File: config.mk
export PLATFORM = asap7
export DESIGN_NAME = irq_requester_flat
export DESIGN_NICKNAME = d
export VERILOG_FILES = /design/src/rtl/irq_requester_if.sv /design/src/rtl/irq_requester.sv /design/src/flat_wrapper.sv
export SDC_FILE = /design/constraint.sdc
export NUM_CORES = 1
export LEC_CHECK = 0
export BUFFER_PORTS_ARGS = -buffer_cell BUFx4_ASAP7_75t_R
export CAP_MARGIN = 20
export CORE_UTILIZATION = 24
export CORNER = WC
export CTS_BUF_LIST = BUFx2_ASAP7_75t_R BUFx4_ASAP7_75t_R BUFx8_ASAP7_75t_R
export DETAILED_ROUTE_END_ITERATION = 6
export PLACE_DENSITY_LB_ADDON = 0.12
export SLEW_MARGIN = 0
export SYNTH_ARGS = -nofsm -noshare
export SYNTH_HDL_FRONTEND = slang
export SYNTH_SLANG_ARGS = --single-unit
File: constraint.sdc
# times in ps, capacitances in fF
create_clock -name clk -period 310 [get_ports clk]
set_input_delay 15.5 -clock clk [delete_from_list [all_inputs] [get_ports clk]]
set_output_delay 15.5 -clock clk [all_outputs]
set_load 1 [all_outputs]
File: src/rtl/irq_requester_if.sv
// Bundle of the peripheral request lines, the CPU's IRQ signals and the register port.
// The master modport is the CPU/peripheral side; the slave modport is the requester.
interface irq_requester_if;
  logic [6:0]  src;
  logic        eirq;
  logic [2:0]  irq_code;
  logic        irq_busy;
  logic        wr;
  logic [1:0]  addr;
  logic [15:0] wdata;
  logic [15:0] rdata;

  modport master (
    output src, eirq, wr, addr, wdata,
    input  irq_code, irq_busy, rdata
  );

  modport slave (
    input  src, eirq, wr, addr, wdata,
    output irq_code, irq_busy, rdata
  );
endinterface

File: src/rtl/irq_requester.sv
// Interrupt source for the CPU's 3-bit vectored IRQ input. Latches up to seven
// peripheral requests, issues the highest-index unmasked pending one as code i+1,
// holds it until end-of-interrupt, then forces one all-zero GAP cycle before the
// next issue.
//
//  state  | meaning
//  IDLE   | no code on the bus; issue the highest unmasked pending source
//  REQ    | irq_code held for source r_cur until eirq
//  GAP    | one cycle of irq_code=0 so the CPU sees a clean all-zero code
module irq_requester #(
  parameter int          NSRC      = 7,
  parameter logic [6:0]  EDGE_MASK = 7'h7F
) (
  input logic            clk,
  input logic            rst,
  irq_requester_if.slave bus
);

  typedef enum logic [1:0] {
    S_IDLE = 2'd0,
    S_REQ  = 2'd1,
    S_GAP  = 2'd2
  } state_t;

  // Valid-source mask: bits at and above NSRC are tied off everywhere.
  localparam logic [7:0] SRC_ONES  = 8'hFF >> (8 - NSRC);
  localparam logic [6:0] SRC_VALID = SRC_ONES[6:0];

  state_t      r_state;
  logic [2:0]  r_cur;
  logic [2:0]  r_irq_code;
  logic        r_irq_busy;
  logic [6:0]  r_src_q;
  logic [6:0]  r_mask;
  logic [6:0]  r_pending;
  logic        r_err;

  state_t      w_state_nxt;
  logic [2:0]  w_cur_nxt;
  logic [2:0]  w_code_nxt;
  logic        w_busy_nxt;
  logic        w_eoi;
  logic        w_err_set;
  logic [2:0]  w_hi;
  logic [6:0]  w_active;
  logic [6:0]  w_set;
  logic [6:0]  w_force;
  logic [6:0]  w_clr_sw;
  logic [6:0]  w_clr;
  logic [6:0]  w_cur_onehot;
  logic [6:0]  w_pend_nxt;
  logic        w_wr_mask;
  logic        w_wr_pend;
  logic        w_wr_stat;
  logic        w_wr_force;
  logic        w_unused;

  assign w_unused   = ^bus.wdata[14:7];

  assign w_wr_mask  = bus.wr && (bus.addr == 2'd0);
  assign w_wr_pend  = bus.wr && (bus.addr == 2'd1);
  assign w_wr_stat  = bus.wr && (bus.addr == 2'd2);
  assign w_wr_force = bus.wr && (bus.addr == 2'd3);

  assign w_active     = r_pending & r_mask & SRC_VALID;
  assign w_cur_onehot = 7'b1 << r_cur;

  // Request detection: edge sources fire on a rising transition, level sources
  // every cycle they are high; software FORCE writes add to the same set vector.
  always_comb begin
    w_force = w_wr_force ? bus.wdata[6:0] : 7'd0;
    w_set   = ((bus.src & ~r_src_q & EDGE_MASK) | (bus.src & ~EDGE_MASK) | w_force)
              & SRC_VALID;
  end

  // Pending clear sources: software W1C (except the bit in service) and end-of-interrupt.
  // Sets are OR-ed in after clears so a coincident set always wins.
  always_comb begin
    w_clr_sw = w_wr_pend ? bus.wdata[6:0] : 7'd0;
    if (r_state == S_REQ) begin
      w_clr_sw = w_clr_sw & ~w_cur_onehot;
    end
    w_clr      = w_clr_sw | (w_eoi ? w_cur_onehot : 7'd0);
    w_pend_nxt = ((r_pending & ~w_clr) | w_set) & SRC_VALID;
  end

  // FSM next-state and registered-output values.
  always_comb begin
    w_state_nxt = r_state;
    w_cur_nxt   = r_cur;
    w_code_nxt  = r_irq_code;
    w_busy_nxt  = r_irq_busy;
    w_eoi       = 1'b0;
    w_err_set   = 1'b0;
    w_hi        = 3'd0;
    for (int i = 0; i < 7; i++) begin
      if (w_active[i]) begin
        w_hi = 3'(i);
      end
    end
    case (r_state)
      S_IDLE: begin
        w_err_set = bus.eirq;
        if (|w_active) begin
          w_state_nxt = S_REQ;
          w_cur_nxt   = w_hi;
          w_code_nxt  = w_hi + 3'd1;
          w_busy_nxt  = 1'b1;
        end
      end
      S_REQ: begin
        if (bus.eirq) begin
          w_eoi       = 1'b1;
          w_state_nxt = S_GAP;
          w_code_nxt  = 3'd0;
          w_busy_nxt  = 1'b0;
        end
      end
      S_GAP: begin
        w_err_set   = bus.eirq;
        w_state_nxt = S_IDLE;
      end
      default: begin
        w_state_nxt = S_IDLE;
        w_code_nxt  = 3'd0;
        w_busy_nxt  = 1'b0;
      end
    endcase
  end

  // FSM state and the code/busy outputs; reset drops irq_code immediately.
  always_ff @(posedge clk or posedge rst) begin
    if (rst) begin
      r_state    <= S_IDLE;
      r_cur      <= 3'd0;
      r_irq_code <= 3'd0;
      r_irq_busy <= 1'b0;
    end else begin
      r_state    <= w_state_nxt;
      r_cur      <= w_cur_nxt;
      r_irq_code <= w_code_nxt;
      r_irq_busy <= w_busy_nxt;
    end
  end

  // Request history and pending latch.
  always_ff @(posedge clk or posedge rst) begin
    if (rst) begin
      r_src_q   <= 7'd0;
      r_pending <= 7'd0;
    end else begin
      r_src_q   <= bus.src & SRC_VALID;
      r_pending <= w_pend_nxt;
    end
  end

  // Software mask and sticky error (a new error beats a coincident clear).
  always_ff @(posedge clk or posedge rst) begin
    if (rst) begin
      r_mask <= 7'd0;
      r_err  <= 1'b0;
    end else begin
      if (w_wr_mask) begin
        r_mask <= bus.wdata[6:0] & SRC_VALID;
      end
      if (w_err_set) begin
        r_err <= 1'b1;
      end else if (w_wr_stat && bus.wdata[15]) begin
        r_err <= 1'b0;
      end
    end
  end

  // Combinational register read-back.
  always_comb begin
    case (bus.addr)
      2'd0:    bus.rdata = {9'd0, r_mask};
      2'd1:    bus.rdata = {9'd0, r_pending};
      2'd2:    bus.rdata = {r_err, 9'd0, r_state, 1'b0, r_irq_code};
      default: bus.rdata = 16'd0;
    endcase
  end

  assign bus.irq_code = r_irq_code;
  assign bus.irq_busy = r_irq_busy;

endmodule
File: src/flat_wrapper.sv
// flat-port wrapper written by rule: the top's interface ports become plain ports
module irq_requester_flat 
#(
  parameter int          NSRC      = 7,
  parameter logic [6:0]  EDGE_MASK = 7'h7F
)
  (clk, rst, bus_src, bus_eirq, bus_wr, bus_addr, bus_wdata, bus_irq_code, bus_irq_busy, bus_rdata);
  irq_requester_if bus_i ();
  input logic clk;
  input logic rst;
  input wire logic [$bits(bus_i.src)-1:0] bus_src;
  input wire logic [$bits(bus_i.eirq)-1:0] bus_eirq;
  input wire logic [$bits(bus_i.wr)-1:0] bus_wr;
  input wire logic [$bits(bus_i.addr)-1:0] bus_addr;
  input wire logic [$bits(bus_i.wdata)-1:0] bus_wdata;
  output wire logic [$bits(bus_i.irq_code)-1:0] bus_irq_code;
  output wire logic [$bits(bus_i.irq_busy)-1:0] bus_irq_busy;
  output wire logic [$bits(bus_i.rdata)-1:0] bus_rdata;
  assign bus_i.src = bus_src;
  assign bus_i.eirq = bus_eirq;
  assign bus_i.wr = bus_wr;
  assign bus_i.addr = bus_addr;
  assign bus_i.wdata = bus_wdata;
  assign bus_irq_code = bus_i.irq_code;
  assign bus_irq_busy = bus_i.irq_busy;
  assign bus_rdata = bus_i.rdata;
  irq_requester #(.NSRC(NSRC), .EDGE_MASK(EDGE_MASK)) u_core (.clk(clk), .rst(rst), .bus(bus_i));
endmodule
==> out/results.ini, run 1 <==
[run_status]
status=finished with violations
violations=setup timing

[sta]
whs_ps=3.63
finalSetupTns_ps=-450
rsz0062_at_grt=yes
worst_slew_pin_slew_ps=220
setup_viol=19
setup_ws_ps=-48.1
finalHoldViolCount=0
fin_crit_ps=358
finalMaxSlewViolations=0
relSlewSlack=0.312
fin_crit_sh=1.16
skew_ps=8.86
fmaxAchievable_mhz=2790

[routing]
drt_iter0_markers=43
firstDrtPassIters=2
m4_length_um=38
wl_m2_um=337
wl_m3_um=361
wire_per_inst_um=1.78
num_vias=2422
drt_drc_violations_left=0
drt-vias-per-instance=5.67
wl_um=759
detail-route-antenna-nets=0

[layout]
design_area_um2=43.0
fin_nets=377
drive_above_1_share=0.547
final_cell_mix=BUFx2 (78), DFFASRHQNx1 (31), TIEHIx1 (31), BUFx4 (25), BUFx3 (24)
antenna_cells=0
area_growth_pct=59.0
mostFrequentLayoutCell=BUFx2
stdcell_count=427

[placement]
placed_area_um2=35.4
dp.cells=354
portBuffers=32
gp_congestion=0.537
dp_hpwl_um=557

[cts]
clockBufferDepth=2
cts_max_level=2
clk_latency_ps=79
cts_tree=done
clk_pin_slew_ps=53
root_buffer=BUFx2
clock_sinks=31
cts_buffers=5

[global_routing]
grt_pass1_vias=2266
grt_pass1_wl_um=1170
grt_max_degree=32
gr-usage-all-layers=0.0586
overflow=0

[die]
dieArea_um2=159
die_w_um=12.6
start_util=0.243
ios=49
core_region_area_um2=111
std_cell_rows=39
die_h_um=12.6

[power_and_ir_drop]
p_seq_frac=0.289
p_leak_nw=447
power.internal_mw=0.309
vdd_drop_max_mv=4.07
p_per_area_nw_per_um2=11200
p_comb_frac=0.577
netSwitchingPower_mw=0.173
p_sw_frac=0.359
p_clk_frac=0.134

[logic_synthesis]
avgSynthCellArea_um2=0.145
syn_inst=187
yosysWarnings=1
synth-seq-area-share=0.435
yosys.area_share.simple=0.206
netlist_area_um2=27.0
synth-seq-cells=31
synth_comb_area_leader=compound AO/OA/AOI/OAI gates
synth_cell_types=35
synth-xor-area-share=0
synth_adder_area_share=0
synth-compound-area-share=0.258

[worst_setup_path]
required_ps=295
crit_type=reg2out
slowest_delay_ps=101
cp.arrival_ps=343
crit_chain=BUFx3 > AND2x2 > AO21x1 > OAI22x1 > BUFx4f
cpMaxStageDelayCell=DFFASRHQNx1
critPathCaptureType=output port
cp.buffers_inverters=2
crit_path_start_kind=flip-flop
crit_family=flip-flops
path_max_fanout=2

[hold_path]
hp-class=in2reg

[flow_run]
maxCapViolations=0

[Yosys cell counts (all sizes together)]
| master | n | area (um^2) |
|---|---|---|
| OAI22 | 6 | 0.875 |
| OA21 | 9 | 0.919 |
| AND3 | 6 | 0.525 |
| AO221 | 1 | 0.146 |
| OR2 | 4 | 0.350 |
| INV | 25 | 1.20 |
| NOR2 | 9 | 0.787 |
| AND5 | 7 | 0.816 |
| BUF | 17 | 1.47 |
| AO211 | 1 | 0.233 |
| TIEHI | 1 | 0.0437 |
| AO32 | 2 | 0.233 |
| AO31 | 4 | 0.933 |
| AO222 | 2 | 0.350 |
| OA33 | 2 | 0.292 |
| AO22 | 5 | 0.656 |
| OA22 | 2 | 0.292 |
| TIELO | 1 | 0.0437 |
| DFFASRHQN | 31 | 11.8 |
| NAND2 | 16 | 1.40 |
| AND4 | 1 | 0.102 |
| OA211 | 2 | 0.233 |
| OA222 | 1 | 0.175 |
| NOR3 | 1 | 0.160 |
| AO21 | 10 | 0.875 |
| OR3 | 10 | 0.889 |
| AOI211 | 3 | 0.525 |
| OAI21 | 2 | 0.233 |
| AND2 | 6 | 0.525 |
[power groups by stage]
stage | Clock [mW] | Combinational (mW) | Sequential (mW)
2_1_floorplan | 0 | 0.132 | 0.149
4_1_cts | 0.0663 | 0.270 | 0.140
5_1_grt | 0.0686 | 0.292 | 0.141
6_report | 0.0646 | 0.279 | 0.140
3_3_place_gp | 0 | 0.212 | 0.144
3_5_place_dp | 0 | 0.212 | 0.144
[what timing repair did]
| item | CTS | global route |
|---|---|---|
| gates resized for setup | 44 | 7 |
| cloned | 1 | 0 |
| setup buffers | 25 | 7 |
| hold buffers | 33 | 2 |
| setup endpoints to repair | 21 | 23 |
| pin swaps | 25 | 12 |
| endpoints found under the hold margin | 32 | 2 |
[sequential cells by signal, summed over array words and instances, names as in the netlist]
signal,flops
u_core.bus.irq_busy,1
u_core.r_mask,7
u_core.r_src_q,7
u_core.bus.irq_code,3
u_core.r_cur,3
u_core.r_err,1
u_core.r_pending,7
u_core.r_state,2
[final cells by class]
class	instances	area (um^2)
Clock buffer	8	0.787
Fill cell	587	68.5
Inverter	25	1.24
Multi-Input combinational cell	112	13.6
Sequential cell	31	11.8
Tap cell	78	2.27
Tie cell	39	1.71
Timing Repair Buffer	133	11.5
Timing Repair inverter	1	0.0583
[path summary, 6_finish.rpt]
kind / from / end / slack [ps] / cells after the start
max in group asynchronous: rst / u_core.r_mask[6] / 231 / 3
min in group asynchronous: rst / u_core.r_src_q[0] / 23 / 3
hold / removal: bus_wdata[2] / u_core.r_mask[2] / 4 / 3
hold reg to reg: u_core.r_err / u_core.r_err / 86 / 1
setup reg to reg: u_core.r_pending[4] / u_core.r_cur[0] / -32 / 5
setup / recovery: u_core.r_pending[0] / bus_rdata[0] / -48 / 5
[kinds of logic after synthesis]
kind of cell           after synthesis
AO/OA/AOI/OAI                       52
other                                2
flip-flops                          31
AND/OR/NAND/NOR                     60
buffers and inverters               42
[per-stage QoR]
step / total power [mW] / utilization / setup WS [ps]
after global routing: 0.502 / 0.386 / -66.4
final: 0.483 / 0.386 / -48.1
after CTS: 0.476 / 0.380 / -54.2
after global placement: 0.356 / 0.318 / -18.0
after floorplan: 0.281 / - / -19.3
after detailed placement: 0.356 / 0.318 / -20.6
[routing by layer]
metal	vias up	global-route usage	share of wire
M1	935	-	-
M2	1380	0.138	0.44
M3	84	0.114	0.48
M4	23	0.0165	0.050
M5	0	0.0171	0.029
M6	0	0	0
M7	-	0	0
[worst min-delay path, cell delays in order]
cell    delay (ps)
BUFx2           23
BUFx4           40
OA21x2          36
No activity file was read; power rests on OpenSTA's default activity.
==> run 2: changes to the inputs <==
PLACE_DENSITY = 0.5   (was unset)
PLACE_DENSITY_LB_ADDON = unset   (was 0.12)
==> run 2 against run 1 <==
The run still ends with setup timing unresolved. Clock-buffer cell count is 1 lower. Clock power shrank 22%. Worst hold slack better by 1.0 ps. Critical path depth unchanged. Sequential share of layout area increased by 0.18 points. Register-to-register slack improved by 8 ps. Cell count shrank 1.2%. Sequential power about the same.
==> out/results.ini, run 2 (synthesis gave the netlist of run 1 again) <==
[sta]
rsz0062_at_grt=yes
finalSetupTns_ps=-437
worst_slew_pin_slew_ps=222
whs_ps=4.63
finalMaxSlewViolations=0
skew_ps=10.8
setup_viol=20
fin_crit_ps=360
relSlewSlack=0.307
finalHoldViolCount=0
setup_ws_ps=-49.9
fin_crit_sh=1.16
fmaxAchievable_mhz=2780

[layout]
reg_top3=u_core.r_mask: 7 flops, u_core.r_pending: 7 flops, u_core.r_src_q: 7 flops
fin_nets=372
antenna_cells=0
drive_above_1_share=0.552
design_area_um2=42.7
final_cell_mix=BUFx2 (75), DFFASRHQNx1 (31), TIEHIx1 (31), BUFx4 (25), BUFx3 (23)
stdcell_count=422
area_growth_pct=57.9
mostFrequentLayoutCell=BUFx2

[cts]
cts_tree=done
clock_sinks=31
cts_buffers=5
cts_max_level=2
clk_pin_slew_ps=53
clockBufferDepth=2
clk_latency_ps=79
root_buffer=BUFx2

[global_routing]
gr-usage-all-layers=0.0573
grt_pass1_wl_um=1160
grt_max_degree=32
grt_pass1_vias=2282
overflow=0

[die]
die_h_um=12.6
dieArea_um2=159
start_util=0.243
die_w_um=12.6
std_cell_rows=39
core_region_area_um2=111
ios=49

[worst_setup_path]
crit_type=reg2out
crit_path_start_kind=flip-flop
crit_end=bus_rdata[1]
required_ps=295
critPathCaptureType=output port
cp.arrival_ps=344
r2r_cells=4
r2r_slack_ps=-25
path_max_fanout=2
startpoint=u_core.r_pending[1]
rr_endpoint=u_core.r_pending[4]
r2r_start=u_core.r_state[1]

[routing]
num_vias=2384
drt_iter0_markers=55
wire_per_inst_um=1.74
m4_length_um=52
wl_um=735
wl_m3_um=351
wl_m2_um=311
detail-route-antenna-nets=0
drt-vias-per-instance=5.65
drt_drc_violations_left=0
firstDrtPassIters=3

[placement]
dp.cells=355
placed_area_um2=35.6
portBuffers=32
dp_hpwl_um=527
gp_congestion=0.562

[power_and_ir_drop]
p_leak_nw=436
total_power_mw=0.468
vdd_drop_max_mv=3.46
p_per_area_nw_per_um2=11000

[run_status]
violations=setup timing
status=finished with violations

[hold_path]
min_from=bus_wdata[6]
hp-class=in2reg

[flow_run]
maxCapViolations=0

-- run 2: timing repair --
action                     in CTS  in global routing
pin swaps                      23                 13
setup buffers                  20                  5
hold endpoints to repair       32                  1
setup endpoints to repair      19                 22
gates resized for setup        40                 10
gates cloned                    1                  0
hold buffers                   32                  1
-- run 2: layout make-up --
cell class / instances / area [um^2]
Timing Repair Buffer: 128 / 11.1
Tie cell: 39 / 1.71
Timing Repair inverter: 1 / 0.0583
Sequential cell: 31 / 11.8
Tap cell: 78 / 2.27
Multi-Input combinational cell: 112 / 13.9
Clock buffer: 7 / 0.510
Inverter: 25 / 1.27
Clock inverter: 1 / 0.0583
Fill cell: 581 / 68.8
-- run 2: worst min path at each step --
stage                                   end  slack, ps  depth (start not counted)
after floorplan           u_core.r_src_q[0]         -3                          0
after global placement    u_core.r_src_q[5]         35                          1
after detailed placement  u_core.r_src_q[1]         35                          1
after CTS                 u_core.r_src_q[0]        0.8                          3
after global routing       u_core.r_mask[6]          2                          3
final                      u_core.r_mask[6]          5                          3
-- run 2: report_power, final --
part	internal (mW)	switching (mW)	total, mW
Clock	0.0184	0.0322	0.0506
Combinational	0.152	0.129	0.281
Sequential	0.122	0.0145	0.137
Total	0.292	0.176	0.468
-- run 2: critical path, stage by stage (launching register included) --
cell         delay (ps)
DFFASRHQNx1         105
BUFx3                38
AND2x2               29
AO21x1               36
OAI22x1              23
BUFx4f               34
-- run 2: per-layer routing --
layer,global-route usage,share of wire
M7,0,0
M6,0,0
M5,0.0150,0.027
M4,0.0168,0.071
M3,0.110,0.48
M2,0.139,0.42
-- run 2: stage by stage --
stage | worst slack [ps] | util
4_1_cts | -48.7 | 0.374
6_report | -49.9 | 0.383
5_1_grt | -59.4 | 0.383
3_3_place_gp | -18.8 | 0.319
3_5_place_dp | -23.5 | 0.319
2_1_floorplan | -19.3 | -
==> run 3: changes to the inputs <==
clock period = 300 ps   (was 310 ps; I/O delays follow)
==> run 3 against run 2 <==
The run still ends with setup timing unresolved. Largest cell class unchanged. Flip-flop and latch count stayed put. Sequential share of layout area grew 0.68 points. Via count decreased by 1.7%. Design area down 2.4%. Global-route usage fell by 0.089 points.
==> out/results.ini, run 3 (synthesis gave the netlist of run 1 again) <==
[worst_setup_path]
path_max_fanout=2
critPathCaptureType=output port
cp.arrival_ps=342
required_ps=285
crit_path_start_kind=flip-flop
crit_type=reg2out

[sta]
finalSetupTns_ps=-705
setup_viol=22
skew_ps=7.42
relSlewSlack=0.312
rsz0062_at_grt=yes
fin_crit_sh=1.19
finalHoldViolCount=0
finalMaxSlewViolations=0
whs_ps=5.59
fmaxAchievable_mhz=2800
worst_slew_pin_slew_ps=220
fin_crit_ps=357
setup_ws_ps=-56.6

[placement]
portBuffers=32
gp_congestion=0.551
placed_area_um2=35.5
pre_cts_slack_ps=-25.3
dp_hpwl_um=543

[routing]
wire_per_inst_um=1.74
drt_iter0_markers=44
drt-vias-per-instance=5.66
num_vias=2343
wl_m3_um=339
firstDrtPassIters=4
drt_drc_violations_left=0
detail-route-antenna-nets=0
top_layer_used=M5
m4_length_um=69
wl_um=720
wl_m2_um=292

[layout]
fin_nets=364
fillCellCount=577
multi_input_area_um2=13.6
antenna_cells=0
design_area_um2=41.7
reg_top3=u_core.r_mask: 7 flops, u_core.r_pending: 7 flops, u_core.r_src_q: 7 flops
mostFrequentLayoutCell=BUFx2
drive_above_1_share=0.527
regArea_um2=11.8
final_cell_mix=BUFx2 (73), DFFASRHQNx1 (31), TIEHIx1 (31), BUFx4 (25), INVx1 (20)
area_growth_pct=54.1

[run_status]
violations=setup timing
status=finished with violations

[cts]
clk_latency_ps=77
cts_buffers=5
root_buffer=BUFx2
clockBufferDepth=2
cts_max_level=2
clk_pin_slew_ps=48
cts_tree=done
clock_sinks=31

[die]
core_region_area_um2=111
die_w_um=12.6
std_cell_rows=39
start_util=0.243
ios=49
dieArea_um2=159
die_h_um=12.6

[global_routing]
grt_pass1_vias=2295
grt_max_degree=32
overflow=0
gr-usage-all-layers=0.0564
grt_pass1_wl_um=1150

[power_and_ir_drop]
total_power_mw=0.470
p_leak_nw=422
p_per_area_nw_per_um2=11300
vdd_drop_max_mv=4.38

[hold_path]
hp-class=in2reg

[flow_run]
maxCapViolations=0

[run 3: cell types whose count changed in the layout (fill, tap and decap cells not counted), moves of 2 or more]
cell	before	now
BUFx3	23	17
BUFx2	75	73
NOR2x1	4	6
NOR2x2	5	3
[run 3: critical path: stages (launching register included)]
cell         delay (ps)
DFFASRHQNx1         103
BUFx3                39
AND2x4               29
AO21x1               36
OAI22x1              25
BUFx4f               35
[run 3: layout make-up]
type / count / share of cell area
tie: 39 / 0.0410
timing repair buffer: 120 / 0.250
timing repair inverter: 1 / 0.00140
tap: 78 / 0.0546
clock inverter: 1 / 0.00140
multi-input combinational: 112 / 0.328
clock buffer: 7 / 0.0123
sequential: 31 / 0.282
inverter: 25 / 0.0294
[run 3: what timing repair did]
item,CTS,global route
hold buffers,33,0
cloned,1,0
endpoints found under the setup margin,21,22
pin swaps,24,11
setup buffers,14,5
hold endpoints to repair,25,0
resized for setup,35,10
[run 3: worst paths after layout]
| kind | slack (ps) | depth (start not counted) | start | to |
|---|---|---|---|---|
| min | 6 | 3 | bus_wdata[1] | u_core.r_mask[1] |
| max | -57 | 5 | u_core.r_pending[4] | bus_rdata[4] |
| min reg2reg | 92 | 1 | u_core.r_err | u_core.r_err |
| min in group asynchronous | 25 | 3 | rst | u_core.r_mask[1] |
| max in group asynchronous | 224 | 3 | rst | u_core.r_src_q[5] |
| max reg2reg | -52 | 6 | u_core.r_pending[1] | u_core.bus.irq_code[0] |
[run 3: stage by stage]
stage | instances | utilization
floorplan | 224 | -
global placement | 354 | 0.318
detailed placement | 354 | 0.318
CTS | 410 | 0.369
global route | 414 | 0.374
finish | 414 | 0.374
[run 3: layer usage]
metal,vias up,GRT usage
M7,-,0
M3,124,0.109
M5,0,0.0150
M4,19,0.0200
M2,1291,0.133
M6,0,0
M1,909,-
[run 3: where the power goes]
part           internal (mW)  switching [mW]  leakage [nW]
registers              0.126          0.0190          82.3
logic                  0.149           0.123           333
clock network         0.0190          0.0326          7.31
